===== src/rtl/decrypt.sv =====
`default_nettype none
// ============================================================================
// Module   : decrypt
// Brief    : LWE decryption, computes b - <a,s> mod q and rounds to mod p.
// Revision : 1.0
// ============================================================================
module decrypt #(
    parameter int PLAINTEXT_MODULUS  = 64,
    parameter int PLAINTEXT_WIDTH    = 6,
    parameter int CIPHERTEXT_MODULUS = 1024,
    parameter int CIPHERTEXT_WIDTH   = 10,
    parameter int DIMENSION          = 10
) (
    input  logic                        clk,
    input  logic                        rst_n,
    input  logic [CIPHERTEXT_WIDTH-1:0] ct_data,
    input  logic                        ct_valid,
    input  logic                        ct_last,
    output logic                        ct_ready,
    input  logic [CIPHERTEXT_WIDTH-1:0] secretkey [DIMENSION-1:0],
    output logic [PLAINTEXT_WIDTH-1:0]  pt_data,
    output logic                        pt_valid,
    input  logic                        pt_ready,
    output logic                        frame_err
);

    localparam int CW    = CIPHERTEXT_WIDTH;
    localparam int PW    = PLAINTEXT_WIDTH;
    localparam int SH    = CW - PW;
    localparam int CNT_W = $clog2(DIMENSION + 1);
    localparam logic [CNT_W-1:0] LAST_BEAT  = CNT_W'(DIMENSION);
    localparam logic [CW-1:0]    ROUND_HALF = CW'(CIPHERTEXT_MODULUS / (2 * PLAINTEXT_MODULUS));

    typedef enum logic [0:0] {
        RECV = 1'b0,
        OUT  = 1'b1
    } state_t;

    state_t           state;
    state_t           state_next;
    logic [CNT_W-1:0] beat_cnt;
    logic [CW-1:0]    acc;
    logic [CW-1:0]    key_sel;
    logic [CW-1:0]    prod;
    logic [CW-1:0]    acc_next;
    logic [CW-1:0]    rounded_sum;
    logic [PW-1:0]    pt_next;
    logic             beat_fire;
    logic             is_final;
    logic             bad_last;

    assign ct_ready  = (state == RECV);
    assign pt_valid  = (state == OUT);
    assign beat_fire = ct_valid && (state == RECV);
    assign is_final  = (beat_cnt == LAST_BEAT);
    // ct_last must appear exactly on the final beat; any other pairing is malformed
    assign bad_last  = (ct_last != is_final);

    always_comb begin
        key_sel = '0;
        for (int i = 0; i < DIMENSION; i++) begin
            if (beat_cnt == CNT_W'(i + 1)) begin
                key_sel = secretkey[i];
            end
        end
    end

    assign prod        = ct_data * key_sel;
    assign acc_next    = (beat_cnt == '0) ? ct_data : (acc - prod);
    assign rounded_sum = acc_next + ROUND_HALF;
    assign pt_next     = PW'(rounded_sum >> SH);

    always_ff @(posedge clk or negedge rst_n) begin
        if (!rst_n) begin
            state <= RECV;
        end else begin
            state <= state_next;
        end
    end

    always_comb begin
        state_next = state;
        unique case (state)
            RECV: begin
                if (beat_fire && is_final && !bad_last) begin
                    state_next = OUT;
                end
            end
            OUT: begin
                if (pt_ready) begin
                    state_next = RECV;
                end
            end
            default: state_next = RECV;
        endcase
    end

    always_ff @(posedge clk or negedge rst_n) begin
        if (!rst_n) begin
            beat_cnt  <= '0;
            acc       <= '0;
            pt_data   <= '0;
            frame_err <= 1'b0;
        end else begin
            frame_err <= 1'b0;
            if (beat_fire) begin
                if (bad_last) begin
                    beat_cnt  <= '0;
                    frame_err <= 1'b1;
                end else if (is_final) begin
                    acc     <= acc_next;
                    pt_data <= pt_next;
                end else begin
                    acc      <= acc_next;
                    beat_cnt <= beat_cnt + CNT_W'(1);
                end
            end else if ((state == OUT) && pt_ready) begin
                beat_cnt <= '0;
            end
        end
    end

endmodule
`default_nettype wire


===== config.mk =====
export PLATFORM = ihp-sg13g2
export DESIGN_NAME = decrypt
export DESIGN_NICKNAME = d
export VERILOG_FILES = /design/src/rtl/decrypt.sv
export SDC_FILE = /design/constraint.sdc
export NUM_CORES = 1
export LEC_CHECK = 0
export BUFFER_PORTS_ARGS = -buffer_cell sg13g2_buf_2
export CORE_MARGIN = 24
export CORE_UTILIZATION = 59
export CTS_CLUSTER_DIAMETER = 100
export CTS_CLUSTER_SIZE = 7
export DETAILED_ROUTE_END_ITERATION = 6
export PLACE_DENSITY = 0.88
export REMOVE_ABC_BUFFERS = 1
export SLEW_MARGIN = 20
export SYNTH_ARGS = -nofsm -noshare
export SYNTH_HDL_FRONTEND = slang
export SYNTH_SLANG_ARGS = --single-unit

===== constraint.sdc =====
create_clock -name clk -period 4.05 [get_ports clk]
set_input_delay 0.81 -clock clk [delete_from_list [all_inputs] [get_ports clk]]
set_output_delay 0.81 -clock clk [all_outputs]
set_load 0.1 [all_outputs]

# Yosys cells after proc, flatten, opt, wreduce, memory -nomap -nowiden
# Cells that the tools add are included.
# W data, S select, Z words.
dict set report word_totals {
  regBits 22
  wordCells 53
}
dict set report classes {
  n_reduce_logical 10
  n_bitwise 2
  n_addsub 3
  n_mux 20
  n_eq_ne 12
  mul 1
}
# cell count
set ops {}
lappend ops {{$mux W10} 11}
lappend ops {{$eq A4 B3 Y1 const B} 4}
lappend ops {{$mux W4} 4}
lappend ops {{$eq A4 B4 Y1 const B} 3}
lappend ops {{$add A10 B4 Y10 const B} 1}
lappend ops {{$mul A10 B10 Y10} 1}
lappend ops {{$sub A10 B10 Y10} 1}
lappend ops {{$eq A4 B2 Y1 const B} 2}
lappend ops {{$add A4 B1 Y4 const B} 1}
lappend ops {{$eq A4 B1 Y1 const B} 1}
lappend ops {{$logic_and A1 B1 Y1} 4}
lappend ops {{$logic_not A4 Y1} 1}
lappend ops {{$mux W1} 4}
lappend ops {{$reduce_and A2 Y1} 2}
lappend ops {{$ne A3 B2 Y1 const B} 1}
lappend ops {{$reduce_and A3 Y1} 1}
lappend ops {{$not A1 Y1} 2}
lappend ops {{$pmux W1 S2} 1}
lappend ops {{$reduce_bool A2 Y1} 1}
lappend ops {{$logic_not A1 Y1} 1}
lappend ops {{$ne A1 B1 Y1} 1}

# Depth between registers and ports, before layout
# Gate-level depths: netlist (run 1).
dict set report depth {
  ltp_word 15
  mapped_depth 25
  mapped_depth_nobuf 19
}

# Worst setup path before layout (run 1)
# Ideal clock, no wire load.
dict set report synth_timing {
  path_type {input-to-reg}
  startpoint {input secretkey[71] in the netlist's numbering}
  endpoint {register pt_data[5]}
  required_ps 3924
  path_stages 21
  t_arrival_ps 3222
  slack_ps 702
  cell_sequence {mux2_1 -> and3_1 -> a221oi_1 -> nand3_1 -> buf_2 -> buf_2 -> nand2_1 -> xor2_1 -> xnor2_1 -> xnor2_1 -> xnor2_1 -> mux2_1 -> a22oi_1 -> nand2b_1 -> a21o_2 -> a221oi_1 -> nor2_1 -> xnor2_1 -> o21ai_1 -> xnor2_1 -> o21ai_1}
}
dict set report synth_via {
  elab_chain_cells 7
}
# item line_no
set synth_lines {}
lappend synth_lines {{start: declaration} 20} ;# input logic [CIPHERTEXT_WIDTH-1:0] secretkey [DIMENSION-1:0],
lappend synth_lines {{$mux W10 (3 in series)} 62} ;# if (beat_cnt == CNT_W'(i + 1)) begin
lappend synth_lines {{$mul A10 B10 Y10} 68} ;# assign prod = ct_data * key_sel;
lappend synth_lines {{$sub A10 B10 Y10} 69} ;# assign acc_next = (beat_cnt == '0) ? ct_data : (acc - prod);
lappend synth_lines {{$mux W10} 69}
lappend synth_lines {{$add A10 B4 Y10} 70} ;# assign rounded_sum = acc_next + ROUND_HALF;
lappend synth_lines {{end signal: assignment} 112} ;# pt_data <= pt_next;
lappend synth_lines {{end: declaration} 21} ;# output logic [PLAINTEXT_WIDTH-1:0] pt_data,
# No other way between the ends.
# A chain may end at the register's enable or synchronous reset.

# Worst setup path in the final report (run 1)
dict set report layout_timing {
  startpoint {input secretkey[72] in the netlist's numbering}
  endpoint {register pt_data[5]}
}
# The elaborated chain is that of the path after synthesis.

==> results of run 1 <==
==> cell usage after synthesis, types with 14 or more instances <==
library cell	count	area, um^2
buf_2	21	191
inv_1	29	158
a22oi_1	25	271
nand2_1	97	704
a21o_1	20	254
and2_1	19	172
nand2b_1	14	127
nand3_1	34	308
o21ai_1	82	744
nand3b_1	29	368
a21oi_1	46	417
xor2_1	19	276
mux2_1	16	290
dfrbpq_1	22	1080
nand4_1	16	174
nor2_1	62	450
xnor2_1	72	1050
buf_1	38	276
nor2b_1	17	154
==> stage by stage <==
step / total power, W / worst slack, ns / cells
floorplan: 0.000851 / 0.373 / 688
global placement: 0.000980 / 0.377 / 875
detailed placement: 0.00101 / 0.207 / 875
CTS: 0.00112 / 0.370 / 882
global route: 0.00121 / 0.0307 / 891
finish: 0.00113 / 0.313 / 891
==> flip-flops by register name, indices dropped and copies added, names as in the netlist <==
register,flops
acc,10
pt_data,6
beat_cnt,4
frame_err,1
pt_valid,1
==> cell families (layout without fill, tap and decap cells) <==
| kind of cell | Yosys count | after routing | synth area share [%] |
|---|---|---|---|
| mux | 18 | 18 | 4.30 |
| buf+inv | 96 | 232 | 9.33 |
| flops | 22 | 22 | 12.7 |
| xor+xnor | 91 | 91 | 15.5 |
| simple gates | 340 | 340 | 35.9 |
| compound gates | 188 | 188 | 22.4 |
==> metal layers <==
layer | share of wire (%) | vias to the layer above
Metal5 | 0 | -
Metal4 | 6.1 | 0
Metal2 | 47 | 2585
Metal3 | 47 | 271
Metal1 | - | 2880
==> timing repair <==
item | CTS | global route
hold buffers | 0 | 0
gates resized for setup | 0 | 1
setup endpoints to repair | 0 | 3
setup buffers | 0 | 9
==> area by class of cell <==
type	count	area, um^2	share of cell area [%]
Timing Repair Buffer	196	1650	17.2
Clock buffer	5	72.6	0.755
Multi-Input combinational cell	637	6650	69.1
Sequential cell	22	1080	11.2
Clock inverter	2	10.9	0.113
Inverter	29	158	1.64
==> worst min-delay path by stage <==
stage	startpoint	to	slack, ns	depth (start not counted)
3_3_place_gp	pt_data[3]$_DFFE_PN0P_	pt_data[3]$_DFFE_PN0P_	0.27	2
3_5_place_dp	pt_data[5]$_DFFE_PN0P_	pt_data[5]$_DFFE_PN0P_	0.28	2
4_1_cts	pt_data[4]$_DFFE_PN0P_	pt_data[4]$_DFFE_PN0P_	0.29	2
2_1_floorplan	acc[5]$_DFFE_PN0P_	acc[5]$_DFFE_PN0P_	0.28	2
6_report	pt_data[4]$_DFFE_PN0P_	pt_data[4]$_DFFE_PN0P_	0.28	2
5_1_grt	pt_data[5]$_DFFE_PN0P_	pt_data[5]$_DFFE_PN0P_	0.31	2
==> report_power, final <==
group	switching [W]	internal, W	total, W
Combinational	0.000370	0.000307	0.000677
Clock	0.0000551	0.0000472	0.000103
Sequential	0.0000255	0.000329	0.000354
Total	0.000451	0.000682	0.00113
==> cells in the final DEF (no fill, tap or decap), types with 14 or more instances in the layout <==
cell type and n:
buf_2 126, and2_1 19, a22oi_1 25, buf_1 70
dfrbpq_1 22, inv_1 31, a21oi_1 46, mux2_1 16
nand4_1 16, o21ai_1 82, nor2b_1 17, nor2_1 62
nand2_1 97, nand3_1 34, nand3b_1 29, xnor2_1 72
a21o_1 20, xor2_1 19, nand2b_1 14
==> critical path, stage by stage <==
cell and delay [ns]:
buf_2 0.06, nand3b_1 0.05, o21ai_1 0.07, a221oi_1 0.29, nand2_2 0.20, buf_1 0.17, buf_1 0.13, nand2_1 0.08
xnor2_1 0.12, xnor2_1 0.14, xnor2_1 0.14, xnor2_1 0.19, xor2_1 0.17, xnor2_1 0.17, xor2_1 0.21, nand2_1 0.12
a221oi_1 0.18, nor2_1 0.07, xnor2_1 0.09, o21ai_1 0.15, xnor2_1 0.11, o21ai_1 0.08
==> summary.md, run 1 <==
| Metric | Value |
|---|---|
| Slew headroom | a little over four fifths |
| Crit path time final | 3.74 ns |
| Clock skew | 0.0101 ns |
| First-pass GRT wire length | 34,500 um |
| Global route overflow | 0 |
| Detail-routed via count per cell | 6.44 |
| Synth warn | 1 |
| Antenna-violating nets left | 0 |
| R2R setup slack | between 0.3 and 0.4 ns |
| 1st-pass router iterations | 4 |
| Final routed DRC violation total | 0 |
| Max-cap violation count | 0 |
| TritonCTS clock tree | built |
| Worst Path Max Fanout | 7 |
| Metal3 Wirelength | 10,500 um |
| DR WL/cell | roughly 25 um |
| Outcome | completed |
| H-tree Lvls | 2 |
| Worst Setup EP | pt_data[5]$_DFFE_PN0P_ |
| Via Count | between 5,000 and 6,000 |
| Core Util, Final | 68.4% |
| Hold Fails Final Rpt | 0 |
| Cells after synthesis | between 700 and 800 |
| GRT busiest layer | Metal2 |
| # IOs | roughly 120 |
| Area grow syn2layout | 12.9% |
| Yosys reg bits | 22 |
| Critical Path RT | just over 4 ns |
| Clock buffer depth | 2 |
| Mapped Area | between 8000 and 9000 um^2 |
| Worst IR drop on VDD | roughly 3.5 mV |
| Startpoint Class | primary input |
| R2R depth | 23 |
| Starting Density | roughly 60% |
| Post-route cell area | slightly below 10,000 um^2 |
| Die width | about 170 um |
| Global Route Usage Sum | between 10% and 20% |
| Hpwl dp | roughly 19,000 um |
| Reg-to-Reg End | pt_data[5]$_DFFE_PN0P_ |
| Tightest Hold Check Type | flip-flop to flip-flop |
| Final weighted congestion in routability-driven placement | around 0.63 |
| Leakage | between 300 and 400 nW |
| # clock sinks | 22 |
| Number of distinct library cells after synthesis | 35 |
| Placed Area | between 9000 and 10,000 um^2 |
| Std-Cell Core Area | roughly 14,000 um^2 |
| CP arrival | 3.80 ns |
| Syn_area_per_cell | roughly 11 um^2 |
| Number of I/O port buffers | roughly 120 |
| # fillers | about 760 |
| Tap cells | 0 |
| Metal4 Wirelength | between 1000 and 1500 um |
| Metal3 Resource Use GR | about 17% |
| Final hold slack | 0.282 ns |
| Ys flop type | dfrbpq_1 |
| Diode count | 0 |
| Post-route setup TNS | 0 ns |
| Reg-to-Reg Start | beat_cnt[2]$_DFFE_PN0P_ |
| Metal2 usage | between 20% and 30% |
| First DRT Iteration DRCs | 437 |
| Fmax | about 0.27 GHz |
| Setup crit end kind | flip-flop |
| Drt total wl | roughly 22,000 um |
| Max-fanout violation count | 0 |
| Critical path class | primary input to flip-flop |
| Ratio of cells with drive above 1 in the final layout | between 10% and 20% |
| Nets | 1,006 |
| Antenna violations before repair | 0 |
| Largest net degree at the start of global routing | 9 |
| TritonCTS buffer count | 5 |
| # rows | 31 |
| Power per cell area | around 120 nW/um^2 |
| Clock transition at path regs | 0.04 ns |
| Vias in the first global route | ~5,400 |
| Skew-Pair Late Insertion Delay | about 0.20 ns |
| Final-report setup violation count | 0 |
| Metal2 wire length | around 10,000 um |
| Root buf cell | buf_4 |
| Worst setup startpoint | secretkey[72] |
| Die ar. | ~28,000 um^2 |
| Die Y | about 170 um |
| Metal4 usage | less than 1% |
| Worst Tran Pin Value | 0.401 ns |
| RSZ-0062 raised after global routing | false |
| Sequential share of the synthesized area | about 13% |
| Max-slew violations | 0 |
| Final worst-path cycle share | just over 90% |
Note: power is estimated with default switching activity, not from simulation.
==> inputs of run 2 (changes only) <==
--- a/config.mk
+++ b/config.mk
@@ -11,6 +11,7 @@
 export CTS_CLUSTER_DIAMETER = 100
 export CTS_CLUSTER_SIZE = 7
 export DETAILED_ROUTE_END_ITERATION = 6
+export MAX_ROUTING_LAYER = Metal4
 export PLACE_DENSITY = 0.88
 export REMOVE_ABC_BUFFERS = 1
 export SLEW_MARGIN = 20
==> summary.md, run 2 (synthesis gave the netlist of run 1 again) <==
| Metric | Value |
|---|---|
| Metal3 Resource Use GR | 16.8% (+0.025 points) |
| Commonest non-fill, non-tap cell in the layout | buf_2 |
| Detail-routed via count per cell | 6.44 (about the same) |
| Outcome | completed |
| Hold EP | pt_data[4]$_DFFE_PN0P_ |
| Final weighted congestion in routability-driven placement | 0.799 (+26%) |
| Antenna violations before repair | 0 (unchanged) |
| Commonest cells after routing, fill and taps aside | 126 x buf_2, 97 x nand2_1, 82 x o21ai_1 |
| Final hold slack | 0.282 ns (+0.0000890 ns) |
| Drt total wl | 22,400 um (about the same) |
| Diode count | 0 (unchanged) |
| Die Y | 168 um (unchanged) |
| Metal2 usage | 24.7% (-0.032 points) |
| Hold Path Depth | 2 (unchanged) |
| Clock buffer depth | 2 (unchanged) |
| Final worst-path cycle share | 92.0% (-0.25 points) |
| Crit path time final | 3.73 ns (-0.0102 ns) |
| Max-slew violations | 0 (unchanged) |
| Startpoint Class | flip-flop |
| GRT busiest layer | Metal2 |
| Register with the most flip-flops | acc |
| TritonCTS buffer count | 5 (unchanged) |
| CTS Hold Bufs | 0 (unchanged) |
| Largest regs | acc x10, pt_data x6, beat_cnt x4 |
| Power per cell area | 118 nW/um^2 (-0.11%) |
| HP Start | pt_data[4]$_DFFE_PN0P_ |
| Vias in the first global route | 5,400 (+0.60%) |
| Worst IR drop on VDD | 3.48 mV (-0.86%) |
| Fmax | 0.268 GHz (+0.27%) |
| Ratio of cells with drive above 1 in the final layout | 15.6% (unchanged) |
| 1st-pass router iterations | 5 (+1) |
| Root buf cell | buf_4 |
| Worst setup startpoint | beat_cnt[2]$_DFFE_PN0P_ |
| Worst Path Max Fanout | 7 (unchanged) |
| Max-cap violation count | 0 (unchanged) |
| Reg-to-Reg End | pt_data[5]$_DFFE_PN0P_ |
| Skew-Pair Late Insertion Delay | 0.20 ns (about the same) |
| Via Count | 5,739 (+0.052%) |
| Post-route setup TNS | 0 ns (unchanged) |
| Nets | 1,006 (unchanged) |
| H-tree Lvls | 2 (unchanged) |
| # rows | 31 (unchanged) |
| Reg-to-Reg Start | beat_cnt[2]$_DFFE_PN0P_ |
| Final routed DRC violation total | 0 (unchanged) |
| Hpwl dp | 19,100 um (unchanged) |
| RSZ-0062 raised after global routing | false |
| Leakage | 326 nW (unchanged) |
| Global Route Usage Sum | 14.2% (+3.9 points) |
| Critical Path RT | 4.11 ns (about the same) |
| Starting Density | 60.6% (unchanged) |
| Metal4 usage | 0.206% (unchanged) |
| Critical path class | flip-flop to flip-flop |
| # clock sinks | 22 (unchanged) |
| First-pass GRT wire length | 34,600 um (+0.40%) |
| CP arrival | 3.79 ns (about the same) |
| First DRT Iteration DRCs | 434 (-0.69%) |
| Final-report setup violation count | 0 (unchanged) |
| DR WL/cell | 25.1 um (about the same) |
| Setup crit end kind | flip-flop |
| Clock transition at path regs | 0.05 ns (about the same) |
| Total power | 0.00113 W (-0.11%) |
| Core Util, Final | 68.4% (unchanged) |
| R2R depth | 23 (unchanged) |
| # IOs | 124 (unchanged) |
| TritonCTS clock tree | built |
| Worst Tran Pin Value | 0.404 ns (+0.00393 ns) |
| Max-fanout violation count | 0 (unchanged) |
| Tightest Hold Check Type | flip-flop to flip-flop |
| Slew headroom | 83.9% (-0.16 points) |
| Max reg flops | 10 (unchanged) |
| Number of I/O port buffers | 123 (unchanged) |
| Die width | 168 um (unchanged) |
| Global route overflow | 0 (unchanged) |
| Clock skew | 0.0104 ns (+0.000274 ns) |
| Largest net degree at the start of global routing | 9 (unchanged) |
| Hold Fails Final Rpt | 0 (unchanged) |
| Antenna-violating nets left | 0 (unchanged) |
| Area grow syn2layout | 12.9% (unchanged) |
| Tap cells | 0 (unchanged) |
| Die ar. | 28,300 um^2 (unchanged) |
| R2R setup slack | 0.32 ns (about the same) |
| Std-Cell Core Area | 14,100 um^2 (unchanged) |
==> run 2: critical path, stage by stage (launching register included) <==
cell,delay [ns]
dfrbpq_1,0.28
buf_1,0.20
buf_1,0.14
nand3b_1,0.10
o21ai_1,0.07
a221oi_1,0.30
nand2_2,0.20
buf_1,0.17
buf_1,0.13
nand2_1,0.08
xnor2_1,0.12
xnor2_1,0.15
xnor2_1,0.14
xnor2_1,0.19
xor2_1,0.17
xnor2_1,0.17
xor2_1,0.20
nand2_1,0.12
a221oi_1,0.18
nor2_1,0.07
xnor2_1,0.09
o21ai_1,0.15
xnor2_1,0.11
o21ai_1,0.08
==> run 2: where the power goes <==
part	internal, W	total (W)	switching [W]
Clock	0.0000472	0.000103	0.0000560
Combinational	0.000307	0.000675	0.000369
Sequential	0.000329	0.000354	0.0000251
==> run 2: per-stage QoR <==
stage	setup slack (ns)	std cells	cell area [um^2]
after global routing	0.0306	891	9620
after global placement	0.377	875	9470
after detailed placement	0.207	875	9470
final	0.324	891	9620
after CTS	0.370	882	9550
after floorplan	0.373	688	7880
==> run 2: worst max path at each step <==
stage	cells past startpoint	slack, ns	to
after floorplan	19	0.37	pt_data[5]$_DFFE_PN0P_
after global placement	22	0.38	pt_data[5]$_DFFE_PN0P_
after detailed placement	22	0.21	pt_data[5]$_DFFE_PN0P_
after CTS	23	0.37	pt_data[5]$_DFFE_PN0P_
after global routing	23	0.03	pt_data[5]$_DFFE_PN0P_
final	23	0.32	pt_data[5]$_DFFE_PN0P_
==> run 2: per-layer routing <==
metal   routed length, um  vias up  share of wire, %
Metal1                  -     2879                 -
Metal2              10500     2586                47
Metal3              10500      274                47
Metal4               1360        0               6.1
Metal5                  0        -                 0
==> run 2: repair_timing <==
action	4_1_cts	5_1_grt
endpoints found under the hold margin	0	0
endpoints found under the setup margin	0	3
gates resized for setup	0	1
setup buffers	0	9
==> run 2: layout make-up <==
cell class              count  area [um^2]
clock buffers               5         72.6
clock inverters             2         10.9
fillers                   756         4440
inverters                  29          158
multi-input cells         637         6650
flip-flops and latches     22         1080
repair buffers            196         1650
==> inputs of run 3 (changes only) <==
--- a/config.mk
+++ b/config.mk
@@ -5,14 +5,15 @@
 export SDC_FILE = /design/constraint.sdc
 export NUM_CORES = 1
 export LEC_CHECK = 0
+export ABC_AREA = 1
 export BUFFER_PORTS_ARGS = -buffer_cell sg13g2_buf_2
 export CORE_MARGIN = 24
-export CORE_UTILIZATION = 59
+export CORE_UTILIZATION = 57
 export CTS_CLUSTER_DIAMETER = 100
 export CTS_CLUSTER_SIZE = 7
 export DETAILED_ROUTE_END_ITERATION = 6
 export MAX_ROUTING_LAYER = Metal4
-export PLACE_DENSITY = 0.88
+export PLACE_DENSITY = 0.87
 export REMOVE_ABC_BUFFERS = 1
 export SLEW_MARGIN = 20
 export SYNTH_ARGS = -nofsm -noshare
==> summary.md, run 3 <==
| Metric | Value |
|---|---|
| Outcome | completed |
| Tightest Hold Check Type | flip-flop to flip-flop |
| Cells after synthesis | 742 (-1.7%) |
| 1st-pass router iterations | 4 (-1) |
| Worst IR drop on VDD | 18.3 mV (+430%) |
| Skew-Pair Late Insertion Delay | 0.19 ns (about the same) |
| H-tree Lvls | 2 (unchanged) |
| Root buf cell | buf_4 |
| Power per cell area | 336 nW/um^2 (+190%) |
| Fmax | 0.291 GHz (+8.5%) |
| DP Worst Slack | 0.433 ns (+0.226 ns) |
| Via Count | 5,046 (-12%) |
| Pint | 0.00139 W (+100%) |
| Yosys reg bits | 22 (unchanged) |
| Setup ws final | 0.617 ns (+0.293 ns) |
| RSZ-0062 raised after global routing | false |
| Share of the synthesized area in the top cell type | 18.9% (+6.3 points) |
| Die ar. | 26,500 um^2 (-6.2%) |
| Nets | 987 (-1.9%) |
| Hpwl dp | 17,200 um (-10%) |
| Sequential power share | 13.6% (-18 points) |
| Commonest cells after routing, fill and taps aside | 196 x nand2_1, 123 x buf_2, 97 x nand3_1 |
| Register with the most flip-flops | acc |
| Core Util, Final | 68.8% (+0.42 points) |
| Antenna violations before repair | 0 (unchanged) |
| Hold Fails Final Rpt | 0 (unchanged) |
| Synth warn | 1 (unchanged) |
| Switching share of power | 52.4% (+13 points) |
| Critical Path Max Stage Delay | 0.29 ns (about the same) |
| Largest net degree at the start of global routing | 9 (unchanged) |
| CP top delay family | simple AND/OR/NAND/NOR gates |
| Psw | 0.00153 W (+240%) |
| Number of distinct library cells after synthesis | 31 (-11%) |
| Leakage | 284 nW (-13%) |
| TritonCTS clock tree | built |
| Slew headroom | 86.9% (+3.0 points) |
| Sequential share of the synthesized area | 14.3% (+1.7 points) |
| Post-route cell area | 8650 um^2 (-10%) |
| Setup bufs post-CTS | 0 (unchanged) |
| Clock buffer depth | 2 (unchanged) |
| Number of I/O port buffers | 123 (unchanged) |
| Worst Path Buf+Inv | 3 (-1) |
| Area grow syn2layout | 15.1% |
| Clock transition at path regs | 0.04 ns (about the same) |
| Std-Cell Core Area | 12,600 um^2 (-11%) |
| First DRT Iteration DRCs | 292 (-33%) |
| Crit path time final | 3.43 ns (-0.293 ns) |
| First-pass GRT wire length | 30,300 um (-12%) |
| TritonCTS buffer count | 5 (unchanged) |
| Placed Area | 8570 um^2 (-9.5%) |
| Clock power frac | 3.3% (-5.8 points) |
| Final weighted congestion in routability-driven placement | 0.676 (-15%) |
| Ratio of cells with drive above 1 in the final layout | 23.7% (+8.1 points) |
| CP max stage cell | nand3_1 |
| Detail-routed via count per cell | 5.79 (-10%) |
| Syn_area_per_cell | 10.1 um^2 (-10%) |
| Combinational Power Share | 83.1% (+24 points) |
| Diode count | 0 (unchanged) |
| Ys flop type | dfrbpq_1 |
| Max-fanout violation count | 0 (unchanged) |
| Die Y | 163 um (-3.2%) |
| Drt total wl | 19,400 um (-13%) |
| Final-report setup violation count | 0 (unchanged) |
| Post-Layout Cell Count | 872 (-2.1%) |
| Startpoint Class | primary input |
| Main area contributors after synthesis | nand2_1 19%, dfrbpq_1 14%, nand3_1 12%, xnor2_1 9.8%, a21oi_1 6.3% |
| Critical Path RT | 4.12 ns (about the same) |
| Worst Path Max Fanout | 6 (-1) |
| Setup crit end kind | flip-flop |
| Post-synth top area cell | nand2_1 |
| Post-route setup TNS | 0 ns (unchanged) |
| Die width | 163 um (-3.2%) |
| Final routed DRC violation total | 0 (unchanged) |
| Starting Density | 59.8% (-0.81 points) |
| Global route overflow | 0 (unchanged) |
| Clock skew | 0.00525 ns (-0.00517 ns) |
| # rows | 29 (-6.5%) |
| Synth cell count leaders | 196 x nand2_1, 97 x nand3_1, 74 x inv_1 |
| Critical path class | primary input to flip-flop |
| # clock sinks | 22 (unchanged) |
| Final worst-path cycle share | 84.8% (-7.2 points) |
| Max-slew violations | 0 (unchanged) |
| # IOs | 124 (unchanged) |
| DR WL/cell | 22.3 um (-11%) |
| Commonest non-fill, non-tap cell in the layout | nand2_1 |
| Top-count cell post-synth | nand2_1 |
| Largest regs | acc x10, pt_data x6, beat_cnt x4 |
| Dpl cells | 865 (-1.1%) |
| Global Route Usage Sum | 13.6% (-0.56 points) |
| Worst Tran Pin Value | 0.329 ns (-0.0756 ns) |
| CTS Hold Bufs | 0 (unchanged) |
| Mapped Area | 7520 um^2 (-12%) |
| Max-cap violation count | 0 (unchanged) |
| Antenna-violating nets left | 0 (unchanged) |
| Tap cells | 0 (unchanged) |
| Vias in the first global route | 4,749 (-12%) |
| CP arrival | 3.51 ns (-0.28 ns) |
| Cts repair resizes | 0 (unchanged) |
| Max reg flops | 10 (unchanged) |
-- run 3: power groups by stage --
stage | Combinational [W] | Clock, W | Sequential (W)
after floorplan | 0.00197 | 0 | 0.000394
after global placement | 0.00228 | 0 | 0.000400
after detailed placement | 0.00239 | 0 | 0.000401
after CTS | 0.00240 | 0.0000977 | 0.000397
after global routing | 0.00270 | 0.000108 | 0.000401
final | 0.00242 | 0.0000954 | 0.000397
-- run 3: final timing paths --
kind / endpoint / slack (ns) / from / cells after the start
max in group asynchronous: beat_cnt[3]$_DFFE_PN0P_ / 2.89 / rst_n / 2
min in group asynchronous: acc[1]$_DFFE_PN0P_ / 0.87 / rst_n / 1
worst min-delay path: pt_data[4]$_DFFE_PN0P_ / 0.31 / pt_data[4]$_DFFE_PN0P_ / 2
worst max-delay path: pt_data[5]$_DFFE_PN0P_ / 0.62 / secretkey[92] / 28
worst max register to register: pt_data[5]$_DFFE_PN0P_ / 0.65 / beat_cnt[3]$_DFFE_PN0P_ / 31
worst min register to register: pt_data[4]$_DFFE_PN0P_ / 0.31 / pt_data[4]$_DFFE_PN0P_ / 2
-- run 3: worst reg2reg max path, delay by kind of cell, from the launching register on --
family	cells	stage delay, ns
AND/OR/NAND/NOR	19	1.40
flip-flops	1	0.23
XOR/XNOR	8	1.24
buffers and inverters	4	0.46
-- run 3: area by class of cell --
class                   count  area (um^2)
clock inverters             2         10.9
fillers                   704         3920
multi-input cells         619         5770
clock buffers               5         72.6
repair buffers            136         1210
inverters                  88          512
flip-flops and latches     22         1080
-- run 3: kinds of logic after synthesis --
group           share of synthesized area (%)
flops                                    14.3
simple gates                             51.8
compound gates                           11.2
buf+inv                                  8.88
xor+xnor                                 13.7
-- run 3: layer usage --
metal   up-vias  routed length (um)  track usage (%)
Metal2     2180               10800             26.7
Metal5        -                   0                -
Metal4        0                1090                0
Metal3      225                7560             14.0
Metal1     2641                   -                -
-- run 3: through the flow --
step                total power (W)  hold slack (ns)
global placement            0.00268            0.293
global route                0.00321            0.320
CTS                         0.00290            0.308
floorplan                   0.00237            0.289
detailed placement          0.00279            0.292
finish                      0.00291            0.306
